The PDK used here is ASAP7 with modified .lib files: the timing, capacitance and power values were changed, while the .lef, .gds and wire RC files are unchanged. All results below are for the modified .lib, and differ from what the original PDK gives.

===== src/rtl/sprite_pkg.sv =====
// sprite_pkg: shared definitions for the sprite movement and rendering blocks.
//   dir_e      - 3-bit direction state codes used by sprite_mover
//   KEY_*      - PS/2 arrow-key scancodes (KEY_NONE means no key held)
// This package has no ports.

package sprite_pkg;

    typedef enum logic [2:0] {
        DIR_IDLE  = 3'd0,
        DIR_RIGHT = 3'd1,
        DIR_LEFT  = 3'd2,
        DIR_UP    = 3'd3,
        DIR_DOWN  = 3'd4
    } dir_e;

    localparam logic [7:0] KEY_NONE  = 8'h00;
    localparam logic [7:0] KEY_UP    = 8'h75;
    localparam logic [7:0] KEY_DOWN  = 8'h72;
    localparam logic [7:0] KEY_LEFT  = 8'h6B;
    localparam logic [7:0] KEY_RIGHT = 8'h74;

endpackage


===== src/rtl/tick_gen.sv =====
// tick_gen: free-running divider that produces a one-cycle clock-enable pulse
// every DIV clk cycles. The count runs 0..DIV-1 and the pulse is high while
// the count sits at DIV-1, so the first pulse lands on the DIV-th edge
// after reset release.
//   clk   in  system clock
//   rst_n in  asynchronous active-low reset (count returns to 0)
//   tick  out one-cycle enable pulse

module tick_gen #(
    parameter int DIV = 1000000
) (
    input  logic clk,
    input  logic rst_n,
    output logic tick
);

    localparam int CW = (DIV > 1) ? $clog2(DIV) : 1;
    localparam logic [CW-1:0] LAST = CW'(DIV - 1);

    logic [CW-1:0] count;

    always_ff @(posedge clk or negedge rst_n) begin
        if (!rst_n) begin
            count <= '0;
        end else if (count == LAST) begin
            count <= '0;
        end else begin
            count <= count + CW'(1);
        end
    end

    assign tick = (count == LAST);

endmodule


===== src/rtl/sprite_mover.sv =====
// sprite_mover: keyboard-driven sprite position controller.
// Arrow-key scancodes drive a direction FSM; on each movement tick the (x, y)
// position steps in the registered direction and is clamped to the inclusive
// rectangle [X_MIN..X_MAX] x [Y_MIN..Y_MAX]. Nothing ever wraps.
//   clk      in  system clock (single clock domain)
//   rst_n    in  asynchronous active-low reset
//   keycode  in  current PS/2 scancode, level; 8'h00 = no key
//   x_pos    out registered x position
//   y_pos    out registered y position
//   state    out registered direction state (dir_e code)
//   moving   out high whenever state is not IDLE
//   hit_wall out one-cycle pulse after a tick whose step was clamped
// Build option: define SPRITE_MOVER_ACCEL_EN to let the step grow by one per
// tick held in a direction, saturating at SPEED_MAX. Without it the step is
// the constant SPEED.

module sprite_mover
    import sprite_pkg::*;
#(
    parameter int POS_W     = 10,
    parameter int SPEED     = 4,
    parameter int SPEED_MAX = 12,
    parameter int TICK_DIV  = 1000000,
    parameter int X_MIN     = 0,
    parameter int X_MAX     = 639,
    parameter int Y_MIN     = 0,
    parameter int Y_MAX     = 479,
    parameter int X_INIT    = 50,
    parameter int Y_INIT    = 50
) (
    input  logic             clk,
    input  logic             rst_n,
    input  logic [7:0]       keycode,
    output logic [POS_W-1:0] x_pos,
    output logic [POS_W-1:0] y_pos,
    output logic [2:0]       state,
    output logic             moving,
    output logic             hit_wall
);

    localparam logic [2:0] S_IDLE  = DIR_IDLE;
    localparam logic [2:0] S_RIGHT = DIR_RIGHT;
    localparam logic [2:0] S_LEFT  = DIR_LEFT;
    localparam logic [2:0] S_UP    = DIR_UP;
    localparam logic [2:0] S_DOWN  = DIR_DOWN;

    // Bounds widened by one bit so sums and differences never wrap.
    localparam logic [POS_W:0]   X_LO  = (POS_W+1)'(X_MIN);
    localparam logic [POS_W:0]   X_HI  = (POS_W+1)'(X_MAX);
    localparam logic [POS_W:0]   Y_LO  = (POS_W+1)'(Y_MIN);
    localparam logic [POS_W:0]   Y_HI  = (POS_W+1)'(Y_MAX);
    localparam logic [POS_W-1:0] X_RST = POS_W'(X_INIT);
    localparam logic [POS_W-1:0] Y_RST = POS_W'(Y_INIT);

    // The step field is sized for the larger of base and ceiling so the
    // ceiling can never be truncated below the base step.
    localparam int STEP_TOP = (SPEED_MAX > SPEED) ? SPEED_MAX : SPEED;
    localparam int STEP_W   = $clog2(STEP_TOP + 1);
    localparam logic [STEP_W-1:0] STEP_BASE = STEP_W'(SPEED);

    logic             tick;
    logic [2:0]       state_next;
    logic [STEP_W-1:0] step;
    logic [POS_W:0]   step_ext;
    logic [POS_W:0]   axis_res;
    logic [POS_W-1:0] x_next;
    logic [POS_W-1:0] y_next;
    logic             clamped;

    tick_gen #(.DIV(TICK_DIV)) u_tick (
        .clk  (clk),
        .rst_n(rst_n),
        .tick (tick)
    );

    // Increasing step; result is {clamped, new_position}.
    function automatic logic [POS_W:0] step_up(input logic [POS_W-1:0] pos,
                                               input logic [POS_W:0]   amt,
                                               input logic [POS_W:0]   hi);
        logic [POS_W:0] sum;
        sum = {1'b0, pos} + amt;
        if (sum > hi) step_up = {1'b1, hi[POS_W-1:0]};
        else          step_up = {1'b0, sum[POS_W-1:0]};
    endfunction

    // Decreasing step; compares against lo+amt so the subtraction never underflows.
    function automatic logic [POS_W:0] step_down(input logic [POS_W-1:0] pos,
                                                 input logic [POS_W:0]   amt,
                                                 input logic [POS_W:0]   lo);
        logic [POS_W:0] diff;
        diff = {1'b0, pos} - amt;
        if ({1'b0, pos} < lo + amt) step_down = {1'b1, lo[POS_W-1:0]};
        else                        step_down = {1'b0, diff[POS_W-1:0]};
    endfunction

    // Direction FSM: a direction is only reachable from IDLE, so switching
    // keys always passes through one IDLE cycle. Unused codes fall to IDLE.
    always_comb begin
        state_next = S_IDLE;
        case (state)
            S_IDLE: begin
                case (keycode)
                    KEY_RIGHT: state_next = S_RIGHT;
                    KEY_LEFT:  state_next = S_LEFT;
                    KEY_UP:    state_next = S_UP;
                    KEY_DOWN:  state_next = S_DOWN;
                    default:   state_next = S_IDLE;
                endcase
            end
            S_RIGHT: if (keycode == KEY_RIGHT) state_next = S_RIGHT;
            S_LEFT:  if (keycode == KEY_LEFT)  state_next = S_LEFT;
            S_UP:    if (keycode == KEY_UP)    state_next = S_UP;
            S_DOWN:  if (keycode == KEY_DOWN)  state_next = S_DOWN;
            default: state_next = S_IDLE;
        endcase
    end

    always_ff @(posedge clk or negedge rst_n) begin
        if (!rst_n) state <= S_IDLE;
        else        state <= state_next;
    end

    assign moving = (state != S_IDLE);

`ifdef SPRITE_MOVER_ACCEL_EN
    // Step restarts from the base value whenever the FSM idles, and grows by
    // one on every tick spent in a direction until it reaches the ceiling.
    always_ff @(posedge clk or negedge rst_n) begin
        if (!rst_n) begin
            step <= STEP_BASE;
        end else if (state == S_IDLE) begin
            step <= STEP_BASE;
        end else if (tick && (step < STEP_W'(SPEED_MAX))) begin
            step <= step + STEP_W'(1);
        end
    end
`else
    // Fixed step: no register, just the base speed.
    assign step = STEP_BASE;
`endif

    assign step_ext = (POS_W+1)'(step);

    // Candidate position for this cycle, computed from the registered state
    // so a key change landing on a tick edge still moves the old way.
    always_comb begin
        axis_res = '0;
        x_next   = x_pos;
        y_next   = y_pos;
        clamped  = 1'b0;
        case (state)
            S_RIGHT: begin
                axis_res = step_up(x_pos, step_ext, X_HI);
                x_next   = axis_res[POS_W-1:0];
                clamped  = axis_res[POS_W];
            end
            S_LEFT: begin
                axis_res = step_down(x_pos, step_ext, X_LO);
                x_next   = axis_res[POS_W-1:0];
                clamped  = axis_res[POS_W];
            end
            S_UP: begin
                axis_res = step_up(y_pos, step_ext, Y_HI);
                y_next   = axis_res[POS_W-1:0];
                clamped  = axis_res[POS_W];
            end
            S_DOWN: begin
                axis_res = step_down(y_pos, step_ext, Y_LO);
                y_next   = axis_res[POS_W-1:0];
                clamped  = axis_res[POS_W];
            end
            default: ;
        endcase
    end

    // Position commits only on ticks; hit_wall is a single-cycle pulse
    // raised by a clamped tick and dropped on the following edge.
    always_ff @(posedge clk or negedge rst_n) begin
        if (!rst_n) begin
            x_pos    <= X_RST;
            y_pos    <= Y_RST;
            hit_wall <= 1'b0;
        end else begin
            hit_wall <= tick & clamped;
            if (tick) begin
                x_pos <= x_next;
                y_pos <= y_next;
            end
        end
    end

endmodule


===== config.mk =====
export PLATFORM = asap7
export DESIGN_NAME = sprite_mover
export DESIGN_NICKNAME = d
export VERILOG_FILES = /design/src/rtl/sprite_pkg.sv /design/src/rtl/tick_gen.sv /design/src/rtl/sprite_mover.sv
export SDC_FILE = /design/constraint.sdc
export NUM_CORES = 1
export LEC_CHECK = 0
export ABC_AREA = 1
export BUFFER_PORTS_ARGS = -buffer_cell BUFx2_ASAP7_75t_R
export CAP_MARGIN = 15
export CORE_UTILIZATION = 50
export CORNER = TC
export DETAILED_ROUTE_END_ITERATION = 8
export GPL_TIMING_DRIVEN = 0
export PLACE_DENSITY = 0.71
export SETUP_SLACK_MARGIN = 30.0
export SLEW_MARGIN = 10
export SYNTH_ARGS = -nofsm -noshare
export SYNTH_HDL_FRONTEND = slang
export SYNTH_HIERARCHICAL = 1
export SYNTH_MINIMUM_KEEP_SIZE = 0
export SYNTH_SLANG_ARGS = --single-unit
export TC_NLDM_LIB_FILES = /design/modified/asap7sc7p5t_AO_RVT_TT_nldm_211120.lib /design/modified/asap7sc7p5t_INVBUF_RVT_TT_nldm_220122.lib /design/modified/asap7sc7p5t_OA_RVT_TT_nldm_211120.lib /design/modified/asap7sc7p5t_SIMPLE_RVT_TT_nldm_211120.lib /design/modified/asap7sc7p5t_SEQ_RVT_TT_nldm_220123.lib
export TNS_END_PERCENT = 100

===== constraint.sdc =====
# times in ps, capacitances in fF
create_clock -name clk -period 515 [get_ports clk]
set_input_delay 77.25 -clock clk [delete_from_list [all_inputs] [get_ports clk]]
set_output_delay 77.25 -clock clk [all_outputs]
set_load 3 [all_outputs]

===== asap7_excerpts/config.mk =====
# From asap7/config.mk (excerpt)
# A value set with ?= is a default, which the design's own settings replace.
export DONT_USE_CELLS          = *x1p*_ASAP7* *xp*_ASAP7*
export DONT_USE_CELLS          += SDF* ICG*
export PLACE_DENSITY ?= 0.60
export MIN_ROUTING_LAYER       ?= M2
export MIN_CLK_ROUTING_LAYER   ?= M4
export MAX_ROUTING_LAYER       ?= M7

===== asap7_excerpts/tech.lef =====
# From asap7/lef/asap7_tech_1x_201209.lef (excerpt)
LAYER M2
  TYPE ROUTING ;
  DIRECTION HORIZONTAL ;
  WIDTH 0.018 ;
  PITCH 0.045 0.036 ;
END M2
LAYER M3
  TYPE ROUTING ;
  DIRECTION VERTICAL ;
  PITCH 0.036 ;
  WIDTH 0.018 ;
END M3
LAYER M4
  TYPE ROUTING ;
  DIRECTION HORIZONTAL ;
  PITCH 0.048 ;
  WIDTH 0.024 ;
END M4
LAYER M5
  TYPE ROUTING ;
  DIRECTION VERTICAL ;
  PITCH 0.048 ;
  WIDTH 0.024 ;
END M5
LAYER M6
  TYPE ROUTING ;
  DIRECTION HORIZONTAL ;
  PITCH 0.064 ;
  WIDTH 0.032 ;
END M6
LAYER M7
  TYPE ROUTING ;
  DIRECTION VERTICAL ;
  PITCH 0.064 ;
  WIDTH 0.032 ;
  TYPE ROUTING ;
  DIRECTION VERTICAL ;
END M7
# From asap7/lef/asap7sc7p5t_28_R_1x_220121a.lef (excerpt)
SITE asap7sc7p5t
  CLASS CORE ;
  SIZE 0.054 BY 0.270 ;
END asap7sc7p5t

===== asap7_excerpts/setRC.tcl =====
# From asap7/setRC.tcl (excerpt)
# Resistance in kohm and capacitance in fF, per um of wire. Final timing uses extracted values instead.
set_layer_rc -layer M2 -resistance 4.62311E-02 -capacitance 1.84542E-01
set_layer_rc -layer M3 -resistance 3.63251E-02 -capacitance 1.53955E-01
set_layer_rc -layer M4 -resistance 2.03083E-02 -capacitance 1.89434E-01
set_layer_rc -layer M5 -resistance 1.93005E-02 -capacitance 1.71593E-01
set_layer_rc -layer M6 -resistance 1.18619E-02 -capacitance 1.76146E-01
set_layer_rc -layer M7 -resistance 1.25311E-02 -capacitance 1.47030E-01
set_wire_rc -signal -resistance 3.23151E-02 -capacitance 1.73323E-01
set_wire_rc -clock -resistance 5.13971E-02 -capacitance 1.44549E-01

===== asap7_excerpts/modified/cells.lib =====
/* modified .lib: these are not the original PDK's values */
/* Excerpt of the modified library that the flow read. Cells: for some kinds of gate, the type with
   the most total area after synthesis of the first run. Some cells of the worst setup path after
   layout of the first run are included. Delay tables are given for some arcs of that path, cut to
   the rows and columns near its slews and loads. Of an arc's conditions, only those that set its
   delay on the path are kept. The other tables are samples, cut to their first index points. Units
   and nominal conditions, the same in each file, are given once. Other cells, attributes and tables
   are omitted. */
/* /design/modified/asap7sc7p5t_AO_RVT_TT_nldm_211120.lib (modified) */
library (asap7sc7p5t_AO_RVT_TT_nldm_211120) {
  delay_model : table_lookup;
  capacitive_load_unit (1,ff);
  leakage_power_unit : "1pW";
  time_unit : "1ps";
  voltage_unit : "1V";
  nom_voltage : 0.7;
  lu_table_template (delay_template_7x7_x1) {
    variable_1 : input_net_transition;
    variable_2 : total_output_net_capacitance;
  }
  power_lut_template (power_template_7x7_x1) {
    variable_1 : input_transition_time;
    variable_2 : total_output_net_capacitance;
  }
  cell (AOI21x1_ASAP7_75t_R) {
    area : 0.11664;
    leakage_power () {
      value : 57.1316;
    }
    pin (Y) {
      direction : output;
      function : "(!A1 * !B) + (!A2 * !B)";
      timing () {
        related_pin : "A1";
        timing_sense : negative_unate;
        timing_type : combinational;
        cell_rise (delay_template_7x7_x1) {
          index_1 ("5, 10, 20");
          index_2 ("0.36, 0.72, 1.44");
          values ( \
            "7.15487, 8.49292, 11.064", \
            "8.24699, 9.57235, 12.1588", \
            "9.8765, 11.472, 14.3462" \
          );
        }
      }
      internal_power () {
        related_pin : "B";
        when : "(!A1 * !A2)";
        rise_power (power_template_7x7_x1) {
          index_1 ("5, 10");
          index_2 ("0.36, 0.72");
          values ( \
            "0.327218, 0.332309", \
            "0.319806, 0.326139" \
          );
        }
      }
    }
    pin (A1) {
      direction : input;
      capacitance : 1.37952;
    }
    pin (A2) {
      direction : input;
      capacitance : 1.19448;
    }
    pin (B) {
      direction : input;
      capacitance : 1.40662;
    }
  }
}
/* /design/modified/asap7sc7p5t_INVBUF_RVT_TT_nldm_220122.lib (modified) */
library (asap7sc7p5t_INVBUF_RVT_TT_nldm_211120) {
  lu_table_template (delay_template_7x7_x1) {
    variable_1 : input_net_transition;
    variable_2 : total_output_net_capacitance;
  }
  cell (BUFx6f_ASAP7_75t_R) {
    area : 0.1458;
    leakage_power () {
      value : 261.934;
    }
    pin (Y) {
      direction : output;
      function : "A";
      timing () {
        related_pin : "A";
        timing_sense : positive_unate;
        timing_type : combinational;
        cell_rise (delay_template_7x7_x1) {
          index_1 ("10, 20");
          index_2 ("5.76, 11.52");
          values ( \
            "20.1549, 24.7116", \
            "23.6815, 28.2192" \
          );
        }
      }
    }
    pin (A) {
      direction : input;
      capacitance : 1.51562;
    }
  }
  cell (INVx1_ASAP7_75t_R) {
    area : 0.04374;
    leakage_power () {
      value : 36.3227;
    }
    pin (Y) {
      direction : output;
      function : "!A";
    }
    pin (A) {
      direction : input;
      capacitance : 0.843102;
    }
  }
  cell (INVx2_ASAP7_75t_R) {
    area : 0.05832;
    pin (Y) {
      direction : output;
      function : "!A";
      timing () {
        related_pin : "A";
        timing_sense : negative_unate;
        timing_type : combinational;
        cell_rise (delay_template_7x7_x1) {
          index_1 ("40, 80");
          index_2 ("2.88, 5.76");
          values ( \
            "29.7236, 41.1606", \
            "40.319, 56.3884" \
          );
        }
      }
    }
    pin (A) {
      direction : input;
      capacitance : 1.62222;
    }
  }
}
/* /design/modified/asap7sc7p5t_OA_RVT_TT_nldm_211120.lib (modified) */
library (asap7sc7p5t_OA_RVT_TT_nldm_211120) {
  lu_table_template (delay_template_7x7_x1) {
    variable_1 : input_net_transition;
    variable_2 : total_output_net_capacitance;
  }
  cell (OAI21x1_ASAP7_75t_R) {
    area : 0.11664;
    leakage_power () {
      value : 123.275;
    }
    pin (Y) {
      direction : output;
      function : "(!A1 * !A2) + (!B)";
      timing () {
        related_pin : "B";
        timing_sense : negative_unate;
        timing_type : combinational;
        when : "(!A1 * A2)";
        cell_fall (delay_template_7x7_x1) {
          index_1 ("10, 20");
          index_2 ("2.88, 5.76, 11.52, 23.04");
          values ( \
            "14.3306, 21.7374, 36.2777, 65.3864", \
            "17.242, 24.5334, 39.2354, 68.143" \
          );
        }
      }
    }
    pin (A1) {
      direction : input;
      capacitance : 1.19027;
    }
    pin (A2) {
      direction : input;
      capacitance : 1.01917;
    }
    pin (B) {
      direction : input;
      capacitance : 1.33824;
    }
  }
}
/* /design/modified/asap7sc7p5t_SIMPLE_RVT_TT_nldm_211120.lib (modified) */
library (asap7sc7p5t_SIMPLE_RVT_TT_nldm_211120) {
  lu_table_template (delay_template_7x7_x1) {
    variable_1 : input_net_transition;
    variable_2 : total_output_net_capacitance;
  }
  power_lut_template (power_template_7x7_x1) {
    variable_1 : input_transition_time;
    variable_2 : total_output_net_capacitance;
  }
  cell (AND2x2_ASAP7_75t_R) {
    area : 0.08748;
    leakage_power () {
      value : 94.3652;
    }
    pin (Y) {
      direction : output;
      function : "(A * B)";
    }
    pin (A) {
      direction : input;
      capacitance : 0.526825;
    }
    pin (B) {
      direction : input;
      capacitance : 0.573691;
    }
  }
  cell (AND3x2_ASAP7_75t_R) {
    area : 0.10206;
    pin (Y) {
      direction : output;
      function : "(A * B * C)";
      timing () {
        related_pin : "A";
        timing_sense : positive_unate;
        timing_type : combinational;
        cell_rise (delay_template_7x7_x1) {
          index_1 ("10, 20");
          index_2 ("1.44, 2.88, 5.76");
          values ( \
            "28.2226, 32.5626, 39.611", \
            "31.0709, 35.2807, 42.2934" \
          );
        }
      }
    }
    pin (A) {
      direction : input;
      capacitance : 0.643599;
    }
    pin (B) {
      direction : input;
      capacitance : 0.600377;
    }
    pin (C) {
      direction : input;
      capacitance : 0.636684;
    }
  }
  cell (NAND2x1_ASAP7_75t_R) {
    area : 0.08748;
    leakage_power () {
      value : 64.7772;
    }
    pin (Y) {
      direction : output;
      function : "(!A) + (!B)";
      timing () {
        related_pin : "A";
        timing_sense : negative_unate;
        timing_type : combinational;
        cell_rise (delay_template_7x7_x1) {
          index_1 ("5, 10");
          index_2 ("0.72, 1.44");
          values ( \
            "14.0091, 18.0108", \
            "16.3249, 20.4579" \
          );
        }
      }
    }
    pin (A) {
      direction : input;
      capacitance : 1.18822;
    }
    pin (B) {
      direction : input;
      capacitance : 1.1884;
    }
  }
  cell (NOR2x1_ASAP7_75t_R) {
    area : 0.08748;
    leakage_power () {
      value : 35.287;
    }
    pin (Y) {
      direction : output;
      function : "(!A * !B)";
      timing () {
        related_pin : "A";
        timing_sense : negative_unate;
        timing_type : combinational;
        cell_rise (delay_template_7x7_x1) {
          index_1 ("5, 10");
          index_2 ("0.72, 1.44");
          values ( \
            "9.49606, 12.3667", \
            "11.0345, 13.9278" \
          );
        }
      }
      internal_power () {
        related_pin : "B";
        rise_power (power_template_7x7_x1) {
          index_1 ("5, 10, 20");
          index_2 ("0.72, 1.44");
          values ( \
            "0.307909, 0.313944", \
            "0.298148, 0.307433", \
            "0.291445, 0.296393" \
          );
        }
      }
    }
    pin (A) {
      direction : input;
      capacitance : 1.1816;
    }
    pin (B) {
      direction : input;
      capacitance : 1.20027;
    }
  }
  cell (OR3x1_ASAP7_75t_R) {
    area : 0.08748;
    leakage_power () {
      value : 74.0899;
    }
    pin (Y) {
      direction : output;
      function : "(A) + (B) + (C)";
      timing () {
        related_pin : "A";
        timing_sense : positive_unate;
        timing_type : combinational;
        cell_fall (delay_template_7x7_x1) {
          index_1 ("20, 40, 80");
          index_2 ("1.44, 2.88, 5.76");
          values ( \
            "30.5835, 36.0242, 45.5085", \
            "35.6925, 41.192, 50.6508", \
            "43.2875, 48.9424, 58.7548" \
          );
        }
      }
    }
    pin (A) {
      direction : input;
      capacitance : 0.905009;
    }
    pin (B) {
      direction : input;
      capacitance : 0.846185;
    }
    pin (C) {
      direction : input;
      capacitance : 0.846622;
    }
  }
  cell (TIEHIx1_ASAP7_75t_R) {
    area : 0.04374;
    leakage_power () {
      value : 0.692698;
    }
    pin (H) {
      direction : output;
      function : "1";
    }
  }
  cell (XOR2x2_ASAP7_75t_R) {
    area : 0.16038;
    leakage_power () {
      value : 107.683;
    }
    pin (Y) {
      direction : output;
      function : "(A * !B) + (!A * B)";
      timing () {
        related_pin : "A";
        timing_sense : positive_unate;
        timing_type : combinational;
        when : "!B";
        cell_rise (delay_template_7x7_x1) {
          index_1 ("5, 10");
          index_2 ("1.44, 2.88, 5.76");
          values ( \
            "29.1166, 34.0547, 42.5177", \
            "30.6414, 35.5761, 44.0389" \
          );
        }
      }
    }
    pin (A) {
      direction : input;
      capacitance : 1.16946;
    }
    pin (B) {
      direction : input;
      capacitance : 1.23448;
    }
  }
}
/* /design/modified/asap7sc7p5t_SEQ_RVT_TT_nldm_220123.lib (modified) */
library (asap7sc7p5t_SEQ_RVT_TT_nldm_220123) {
  lu_table_template (delay_template_7x7) {
    variable_1 : input_net_transition;
    variable_2 : total_output_net_capacitance;
  }
  power_lut_template (passive_power_template_7x1) {
    variable_1 : input_transition_time;
  }
  cell (DFFASRHQNx1_ASAP7_75t_R) {
    area : 0.37908;
    leakage_power () {
      value : 201.988;
    }
    pin (QN) {
      direction : output;
      function : "IQN";
      timing () {
        related_pin : "CLK";
        timing_sense : non_unate;
        timing_type : rising_edge;
        cell_fall (delay_template_7x7) {
          index_1 ("40, 80, 160");
          index_2 ("1.44, 2.88, 5.76");
          values ( \
            "97.8123, 110.723, 129.801", \
            "109.482, 122.396, 141.48", \
            "125.418, 138.314, 157.398" \
          );
        }
      }
    }
    pin (CLK) {
      direction : input;
      capacitance : 0.675833;
      internal_power () {
        when : "(!D * !RESETN * !SETN * !QN)";
        rise_power (passive_power_template_7x1) {
          index_1 ("5, 10, 20");
          values ( \
            "0.445913, 0.44106, 0.432911" \
          );
        }
      }
    }
    pin (D) {
      direction : input;
      capacitance : 0.820051;
    }
    pin (RESETN) {
      direction : input;
      capacitance : 1.08009;
    }
    pin (SETN) {
      direction : input;
      capacitance : 1.576;
    }
    ff (IQN,IQNN) {
      clear : "!SETN";
      clocked_on : "CLK";
      next_state : "!D";
      preset : "!RESETN";
    }
  }
}

Results with the modified .lib:
# Use of the excerpt's cells after synthesis of the first run
synth_cells_by_type:
  columns: ["cell", "n", "total_area_um2"]
  rows:
  - ["DFFASRHQNx1", 44, 16.680]
  - ["NOR2x1", 53, 4.636]
  - ["AOI21x1", 31, 3.616]
  - ["OAI21x1", 24, 2.799]
  - ["AND2x2", 29, 2.537]
  - ["INVx1", 41, 1.793]
  - ["XOR2x2", 9, 1.443]
  - ["NAND2x1", 15, 1.312]
  - ["OR3x1", 9, 0.787]
  - ["BUFx6f", 4, 0.583]
  - ["INVx2", 5, 0.292]
  - ["AND3x2", 2, 0.204]
  - ["TIEHIx1", 2, 0.087]
  - ["types not in the excerpt (26)", 98, 11.052]
  - ["all cells", 366, 47.822]

# Slew, load and delay along the final worst setup path of the first run
# With extracted wires. A load is pins plus wire; the timer also models wire resistance, so a delay can differ from the table's value at that load.
layout_launch:
  kind: "reg-to-reg"
  launch_clk_at_ps: 70.2
layout_path_arcs:
  columns: ["cell", "pins", "edges", "input_wire_delay_ps", "in_slew_ps", "fanout", "load_fF", "cell_delay_ps"]
  rows:
  - ["DFFASRHQNx1", "CLK to QN", "rise to fall", 0.0, 62.9, 2, 3.14, 119.0]
  - ["INVx2", "A to Y", "fall to rise", 0.4, 57.4, 3, 3.12, 35.4]
  - ["AND4x1", "A to Y", "rise to rise", 0.3, 41.4, 1, 0.88, 36.5]
  - ["AND3x2", "A to Y", "rise to rise", 0.1, 16.9, 1, 1.55, 30.5]
  - ["BUFx6f", "A to Y", "rise to rise", 0.1, 14.9, 6, 7.31, 22.7]
  - ["AND2x4", "B to Y", "rise to rise", 0.8, 16.9, 3, 4.71, 24.5]
  - ["OAI21x1", "B to Y", "rise to fall", 0.4, 16.1, 8, 10.49, 34.5]
  - ["BUFx3", "A to Y", "fall to fall", 1.7, 70.3, 10, 12.85, 52.6]
  - ["OR3x1", "A to Y", "fall to fall", 1.0, 38.7, 2, 3.36, 42.1]
  - ["OAI21x1", "B to Y", "fall to rise", 0.7, 28.9, 1, 0.95, 11.0]
layout_capture:
  t_arrival_ps: 484.5
  required_ps: 557.0
  slack_ps: 72.6

Results with the modified .lib:
==> results.toml, run 1 <==
[placed_design]
port_buffers = 34
placed_area_um2 = 54.7
gp_congestion = 0.541
hpwl_um = 652

[sta]
rsz0062_at_grt = "no"
period_share = 0.859
min_period_ps = 442
worst_slew_pin_slew_ps = 132
maxSlewViolCount = 0
setup-violations-final = 0
slew_headroom = 0.588
fin_setup_tns_ps = 0
hold_violations = 0
fmax_mhz = 2260
finalClockSkew_ps = 10.3

[cts]
insertion_delay_ps = 70
cts_root_buf = "BUFx2"
h-tree-depth = 2
cts_tree = "built"
clk_path_buf_depth = 2
cts_sinks = 44
clk_pin_slew_ps = 63
cts_buffers = 5

[route]
wl_m4_um = 51
ant_nets = 0
first_pass_iters = 4
drt_iter0_markers = 48
vias = 3354
drt-total-wl_um = 818
wl_m2_um = 323
route.m3.wl_um = 424
drc = 0
wl_per_cell_um = 1.54
viasPerCell = 6.32

[worst_setup_path]
worstRegToRegCells = 9
critical_path.top_delay_family = "simple AND/OR/NAND/NOR gates"
crit_top_cell = "OAI21x1"
worstPathBufferInverterCount = 3
critical_path.cell_chain = "INVx2 > AND4x1 > AND3x2 > BUFx6f > AND2x4 > OAI21x1 > BUFx3 > OR3x1 > OAI21x1"
crit_type = "reg2reg"
reg2reg_from = "u_tick/count[18]"
r2r_setup_slack_ps = 73
arrival_ps = 484
path_max_fanout = 10
slowest_stage = "DFFASRHQNx1"
cpPeakStageDelay_ps = 119
start_kind = "flip-flop"
end_kind = "flip-flop"
required_ps = 557
r2r-end = "y_pos[0]"

[hold_path]
hold_class = "in2async"

[die]
dieWidth_um = 11.8
die_h_um = 11.8
rows = 35
num_io_pins = 35
die_area_um2 = 139
core_area_um2 = 91.9
start_util = 0.521

[grt]
grt_max_degree = 18
grt_usage = 0.0763
grt_pass1_vias = 3140
grt_overflow = 0
grt_pass1_wl_mm = 1.41

[synth]
syn_area_um2 = 47.8
ys_types = 39
ys.flop_type = "DFFASRHQNx1"
ys_top_cells_by_count = "NOR2x1 (53), DFFASRHQNx1 (44), INVx1 (41)"
ys_ff_latch = 44
synthCells = 366
avgSynthCellArea_um2 = 0.131
synthArstFlopShare = 1.00
synth_top_area_share = 0.349
synthTopCellsByArea = "DFFASRHQNx1 (35%), NOR2x1 (9.7%), AOI21x1 (7.6%)"
synth.most_common_cell = "NOR2x1"
yosys_warnings = 33
yosys.area.top_type = "DFFASRHQNx1"
ys_seq_area_frac = 0.349

[pwr]
irDropWorstVdd_mv = 1.61
powerDensity_nw_per_um2 = 3170
power.total_w = 0.000179
p_leak_nw = 32.0

[layout]
layout-drive-gt1-share = 0.306
diodes = 0
finish.instance_area_um2 = 56.4
fin_nets = 470
areaGrowthSynthToFinish_pct = 17.9
fillers = 512

[status]
status = "finished clean"

[run]
drv_cap = 0
## registers in the layout, indices dropped and copies added, names as in the netlist
register	flops
state	3
x_pos	10
y_pos	10
hit_wall	1
u_tick/count	20
## worst max path at each step
stage	cells past startpoint	end	from
floorplan	11	x_pos[0]	u_tick/count[14]
global placement	10	x_pos[2]	u_tick/count[14]
detailed placement	10	x_pos[2]	u_tick/count[14]
CTS	10	x_pos[2]	u_tick/count[14]
global route	11	x_pos[0]	u_tick/count[1]
finish	9	y_pos[0]	u_tick/count[18]
## cells in the final DEF, fill, tap and decap left out, types with 5 or more instances in the layout
| cell | instances |
|---|---|
| NOR2x1 | 53 |
| BUFx2 | 43 |
| BUFx3 | 9 |
| NAND2x1 | 15 |
| OA21x2 | 8 |
| AOI21x1 | 31 |
| OR3x1 | 9 |
| INVx1 | 41 |
| INVx2 | 5 |
| DFFASRHQNx1 | 44 |
| NOR2x2 | 5 |
| AO21x1 | 11 |
| AOI211x1 | 5 |
| OAI21x1 | 24 |
| XOR2x2 | 9 |
| AND3x1 | 28 |
| AND2x2 | 29 |
| TIEHIx1 | 44 |
| AND4x1 | 6 |
## final cells by class
class	instances	area, um2	area share
multi-input cells	261	27.6	0.490
flip-flops and latches	44	16.7	0.296
repair buffers	45	3.78	0.0670
inverters	51	2.52	0.0447
well taps	70	2.04	0.0362
tie cells	44	1.92	0.0341
plain buffers	8	0.889	0.0158
clock buffers	7	0.802	0.0142
clock inverters	1	0.102	0.00181
## timing repair
item                                    4_1_cts  5_1_grt
endpoints found under the setup margin        0        7
endpoints found under the hold margin        11        0
resized for setup                             0        0
setup buffers                                 0        8
hold buffers                                  1        0
## metal layers
layer	vias to the layer above	global-route usage	part of all wire
M1	1337	-	-
M2	1875	0.171	0.39
M3	117	0.160	0.52
M4	23	0.0228	0.062
M5	2	0.0166	0.022
M6	0	0	0
M7	-	0	0
## kinds of logic (layout without fill, tap and decap cells)
group | Yosys count | after routing | synth area share
XOR/XNOR | 15 | 15 | 0.0509
AND/OR/NAND/NOR | 160 | 160 | 0.311
AO/OA/AOI/OAI | 86 | 86 | 0.216
buffers and inverters | 59 | 112 | 0.0713
flip-flops | 44 | 44 | 0.349
other | 2 | 44 | 0.00183
## report_power, final
group / switching, W / total [W] / internal [W]
clock: 0.0000466 / 0.0000738 / 0.0000272
combinational: 0.00000827 / 0.0000113 / 0.00000305
sequential: 0.0000000979 / 0.0000935 / 0.0000934
## per-stage QoR
step | hold WS, ps | cells | worst slack [ps] | util
CTS | 11.1 | 523 | 31.9 | 0.606
global route | 8.79 | 531 | 60.7 | 0.614
finish | 10.6 | 531 | 72.6 | 0.614
global placement | 79.3 | 512 | 44.5 | 0.590
detailed placement | 79.3 | 514 | 44.7 | 0.596
floorplan | 39.4 | 408 | 72.8 | -
Note: power is estimated with default switching activity, not from simulation.
==> run 2, diff against run 1 <==
- SYNTH_HIERARCHICAL: 1 -> unset
- SYNTH_MINIMUM_KEEP_SIZE: 0 -> unset
Results with the modified .lib:
==> run 2 against run 1 <==
Net effect:
- sequential share of layout area increased by 1.5 points
- cell count decreased by 5.3%
- core utilization is 1.9 points lower
- worst hold slack gained 1.2 ps
- via count decreased by 5.4%
- non-clock buffer count is 7 lower
- setup slack improved by 47 ps
- first-iteration DRC count is 60% higher
- critical path type unchanged
- critical endpoint unchanged
- largest power group unchanged
==> results.toml, run 2 <==
[synth]
yosys.area.top_type = "DFFASRHQNx1"
ys_types = 35
synthCells = 345
syn_area_um2 = 46.1
yosys_warnings = 1
ys_seq_area_frac = 0.362
ys_ff_latch = 44
synthArstFlopShare = 1.00
avgSynthCellArea_um2 = 0.134
ys.flop_type = "DFFASRHQNx1"
ys_top_cells_by_count = "INVx1 (45), DFFASRHQNx1 (44), NOR2x1 (36)"
synth.most_common_cell = "INVx1"
synth_top_area_share = 0.362
synthTopCellsByArea = "DFFASRHQNx1 (36%), XOR2x2 (7.0%), NOR2x1 (6.8%)"

[layout]
fin_nets = 442
layout-drive-gt1-share = 0.284
finish.instance_area_um2 = 53.7
final_common_cell = "BUFx2"
seqCellArea_um2 = 16.7
fillers = 537
multi_input_area_um2 = 25.7
diodes = 0
reg_top3 = "u_tick.count (20), x_pos (10), y_pos (10)"
fin_cells = 503
regMostFlops = "u_tick.count"
final_cell_mix = "BUFx2 (47), INVx1 (45), DFFASRHQNx1 (44), TIEHIx1 (44), NOR2x1 (36)"
areaGrowthSynthToFinish_pct = 16.5
largest_reg_flops = 20

[worst_setup_path]
start_kind = "flip-flop"
r2r-end = "y_pos[0]"
r2r_setup_slack_ps = 119
end_kind = "flip-flop"
worstPathBufferInverterCount = 3
crit_top_cell = "NAND2x2"
reg2reg_from = "state[2]"
critical_path.top_delay_family = "simple AND/OR/NAND/NOR gates"
critical_path.cell_chain = "INVx4 > AND2x6 > INVx8 > NAND2x2 > AND3x1 > BUFx6f > NAND2x2 > OAI21x1"
slowest_stage = "DFFASRHQNx1"
worstRegToRegCells = 8
crit_start = "state[2]"
required_ps = 557
crit_type = "reg2reg"
arrival_ps = 438
path_depth = 8
cpPeakStageDelay_ps = 132
crit_path_end = "y_pos[0]"
path_max_fanout = 9

[die]
core_area_um2 = 90.3
die_area_um2 = 135
start_util = 0.511
rows = 35
dieWidth_um = 11.6
die_h_um = 11.6
num_io_pins = 35

[sta]
hold_violations = 0
whs_ps = 11.8
rsz0062_at_grt = "no"
min_period_ps = 396
setup-violations-final = 0
maxSlewViolCount = 0
slew_headroom = 0.657
finalClockSkew_ps = 8.79
period_share = 0.768
fmax_mhz = 2530
worst_slew_pin_slew_ps = 110
fin_setup_tns_ps = 0

[route]
first_pass_iters = 2
ant_nets = 0
vias = 3173
drc = 0
drt_iter0_markers = 77
drt-total-wl_um = 799
wl_per_cell_um = 1.59
viasPerCell = 6.31

[placed_design]
port_buffers = 34
hpwl_um = 631
gp_congestion = 0.557
dpl.cell_count = 494
placed_area_um2 = 53.0

[cts]
clk_path_buf_depth = 2
insertion_delay_ps = 67
clk_pin_slew_ps = 56
cts_tree = "built"
cts_sinks = 44
h-tree-depth = 2
cts_resized = 0
cts_root_buf = "BUFx2"
cts_buffers = 5

[grt]
grt_usage = 0.0735
grt_overflow = 0
grt_max_degree = 18
grt_pass1_wl_mm = 1.33
grt_pass1_vias = 2942

[pwr]
irDropWorstVdd_mv = 1.17
power.total_w = 0.000163
powerDensity_nw_per_um2 = 3030
p_leak_nw = 31.3

[hold_path]
hold_class = "in2async"

[status]
status = "finished clean"

[run]
drv_cap = 0
[run 2: what timing repair did]
item	CTS	global route
setup buffers	0	0
endpoints found under the hold margin	12	0
setup endpoints to repair	0	0
hold buffers	1	0
[run 2: cell families (layout without fill, tap and decap cells)]
family | after synthesis | in the layout | share of synthesized area
AND/OR/NAND/NOR | 134 | 134 | 0.287
flip-flops | 44 | 44 | 0.362
AO/OA/AOI/OAI | 84 | 84 | 0.194
buffers and inverters | 60 | 105 | 0.0800
other | 1 | 44 | 0.000948
XOR/XNOR | 22 | 22 | 0.0765
[run 2: how the worst min path moves through the flow]
stage	endpoint	slack, ps	cells past startpoint
2_1_floorplan	x_pos[1]	39	0
3_3_place_gp	x_pos[1]	79	1
3_5_place_dp	x_pos[0]	79	1
4_1_cts	y_pos[9]	12	2
5_1_grt	y_pos[9]	10	2
6_report	y_pos[9]	12	2
[run 2: report_power, final]
group	switching, W	total [W]	internal, W
logic	0.00000833	0.0000113	0.00000298
clock network	0.0000417	0.0000580	0.0000164
registers	0.0000000680	0.0000935	0.0000934
[run 2: per-stage QoR]
stage,util,setup slack (ps)
floorplan,-,138
global placement,0.582,125
detailed placement,0.587,126
CTS,0.595,118
global route,0.595,107
finish,0.595,119
[run 2: final cells by class]
| cell class | count | area share |
|---|---|---|
| plain buffers | 9 | 0.0209 |
| inverters | 51 | 0.0478 |
| well taps | 70 | 0.0380 |
| repair buffers | 37 | 0.0567 |
| flip-flops and latches | 44 | 0.310 |
| clock buffers | 8 | 0.0117 |
| tie cells | 44 | 0.0358 |
| multi-input cells | 240 | 0.479 |
[run 2: routing by layer]
metal	global-route usage	wire [um]	vias to the layer above
M1	-	-	1262
M2	0.173	332	1742
M3	0.151	396	144
M4	0.0160	52	25
M5	0.0187	18	0
M6	0	0	0
M7	0	0	-
==> run 3, diff against run 2 <==
- PLACE_DENSITY: 0.71 -> 0.74
- clock period: 515 -> 320 ps (I/O delays scaled with it)
Results with the modified .lib:
==> run 3 against run 2 <==
Net effect:
- the run now ends with negative setup slack unresolved
- clock skew rose by 0.12 ps
- worst hold slack got worse by 5.8 ps
- critical path depth did not move
- clock power rose by 63%
- wire length rose by 24%
- critical endpoint is now x_pos[1]
- largest cell class unchanged
==> results.toml, run 3 (synthesized netlist as in run 2, its figures left out) <==
[die]
num_io_pins = 35
rows = 35
start_util = 0.511
core_area_um2 = 90.3
die_area_um2 = 135
dieWidth_um = 11.6
die_h_um = 11.6

[layout]
final_cell_mix = "BUFx3 (98), DFFASRHQNx1 (44), TIEHIx1 (44)"
finish.instance_area_um2 = 65.9
fin_nets = 545
largest_reg_flops = 20
diodes = 0
fin_cells = 606
areaGrowthSynthToFinish_pct = 42.8
fillers = 441
layout-drive-gt1-share = 0.481
reg_top3 = "u_tick.count (20), x_pos (10), y_pos (10)"
regMostFlops = "u_tick.count"
final_common_cell = "BUFx3"

[worst_setup_path]
arrival_ps = 386
critical_path.top_delay_family = "buffers and inverters"
cpPeakStageDelay_ps = 96
path_max_fanout = 9
end_kind = "flip-flop"
required_ps = 359
start_kind = "flip-flop"
crit_type = "reg2reg"
slowest_stage = "DFFASRHQNx1"
path_depth = 8
crit_path_end = "x_pos[1]"
reg2reg_from = "state[1]"
critical_path.cell_chain = "BUFx3 > INVx4 > AND3x4 > BUFx12f > BUFx3 > OAI21x1 > AND3x4 > OAI21x1"
crit_start = "state[1]"
worstPathBufferInverterCount = 4
r2r-end = "x_pos[1]"
worstRegToRegCells = 8
r2r_setup_slack_ps = -27

[sta]
rsz0062_at_grt = "yes"
worst_slew_pin_slew_ps = 77.7
maxSlewViolCount = 0
hold_violations = 0
slew_headroom = 0.757
fmax_mhz = 2880
finalClockSkew_ps = 8.90
min_period_ps = 347
worst_slack_ps = -26.9
period_share = 1.08
setup-violations-final = 23

[cts]
clk_pin_slew_ps = 57
insertion_delay_ps = 68
h-tree-depth = 2
cts_root_buf = "BUFx2"
cts_buffers = 5
cts_sinks = 44
cts_tree = "built"
clk_path_buf_depth = 2

[placed_design]
hpwl_um = 623
dpl.cell_count = 494
gp_congestion = 0.535
placed_area_um2 = 53.8
port_buffers = 34

[route]
wl_m2_um = 371
viasPerCell = 6.11
vias = 3702
first_pass_iters = 4
drt-total-wl_um = 987
wl_m4_um = 76
drt_iter0_markers = 54
wl_per_cell_um = 1.63
route.m3.wl_um = 523
ant_nets = 0
drc = 0

[pwr]
p_leak_nw = 50.4
power.total_w = 0.000266
powerDensity_nw_per_um2 = 4030
irDropWorstVdd_mv = 1.78

[grt]
grt_usage = 0.0881
grt_max_degree = 19
grt_pass1_wl_mm = 1.60
use_m3 = 0.194
m2_usage = 0.204
grt_pass1_vias = 3572
top_usage_layer = "M2"
grt_overflow = 0
grt.m4_usage = 0.0130

[hold_path]
hold_class = "in2reg"
min_path_cells = 4

[status]
violations = "negative setup slack"
status = "complete, but fails checks"

[run]
drv_cap = 0
## run 3: cell types whose count changed in the layout (fill, tap and decap cells not counted), sizes merged
cell  previous run  this run
BUF             54       157
## run 3: worst min path at each step
stage | from | to | slack (ps)
floorplan | rst_n | x_pos[1] | 10
detailed placement | rst_n | u_tick.count[9] | 56
finish | keycode[4] | state[1] | 6
global placement | keycode[1] | state[2] | 75
CTS | keycode[4] | state[1] | 3
global route | keycode[4] | state[1] | 3
## run 3: worst min-delay path, cell delays in order
cell and delay, ps:
BUFx2 16, OR3x1 15, OR5x1 19, OAI22x1 10
## run 3: cell type report
class / instances / area, um2 / area share
Buffer: 9 / 1.28 / 0.0195
Clock buffer: 8 / 0.627 / 0.00952
Inverter: 51 / 3.18 / 0.0483
Multi-Input combinational cell: 240 / 26.8 / 0.407
Sequential cell: 44 / 16.7 / 0.253
Tap cell: 70 / 2.04 / 0.0310
Tie cell: 44 / 1.92 / 0.0292
Timing Repair Buffer: 140 / 13.3 / 0.202
## run 3: per-stage QoR
stage          hold slack (ps)  setup TNS, ps  setup WS (ps)  utilization
6_report                  5.97           -400          -26.9        0.729
3_5_place_dp              55.6          -1082          -74.7        0.595
5_1_grt                   3.27           -629          -32.5        0.729
4_1_cts                   3.47           -389          -23.7        0.698
2_1_floorplan             10.1           -757          -57.0            -
3_3_place_gp              75.2          -1020          -72.7        0.590
## run 3: routing by layer
metal | part of all wire | vias up
M4 | 0.077 | 23
M3 | 0.53 | 183
M6 | 0 | 0
M2 | 0.38 | 2028
M1 | - | 1468
M7 | 0 | -
M5 | 0.016 | 0
## run 3: where the power goes
group	internal [W]	switching [W]	total [W]	leakage, nW
sequential	0.000150	0.0000000465	0.000150	4.47
clock	0.0000263	0.0000684	0.0000948	0.393
combinational	0.00000616	0.0000144	0.0000206	45.5
## run 3: repair_timing
action | in CTS | in global routing
setup endpoints to repair | 56 | 55
hold buffers | 9 | 0
setup buffers | 68 | 25
resized for setup | 71 | 17
endpoints found under the hold margin | 16 | 0
gates cloned | 1 | 1
pin swaps | 19 | 12
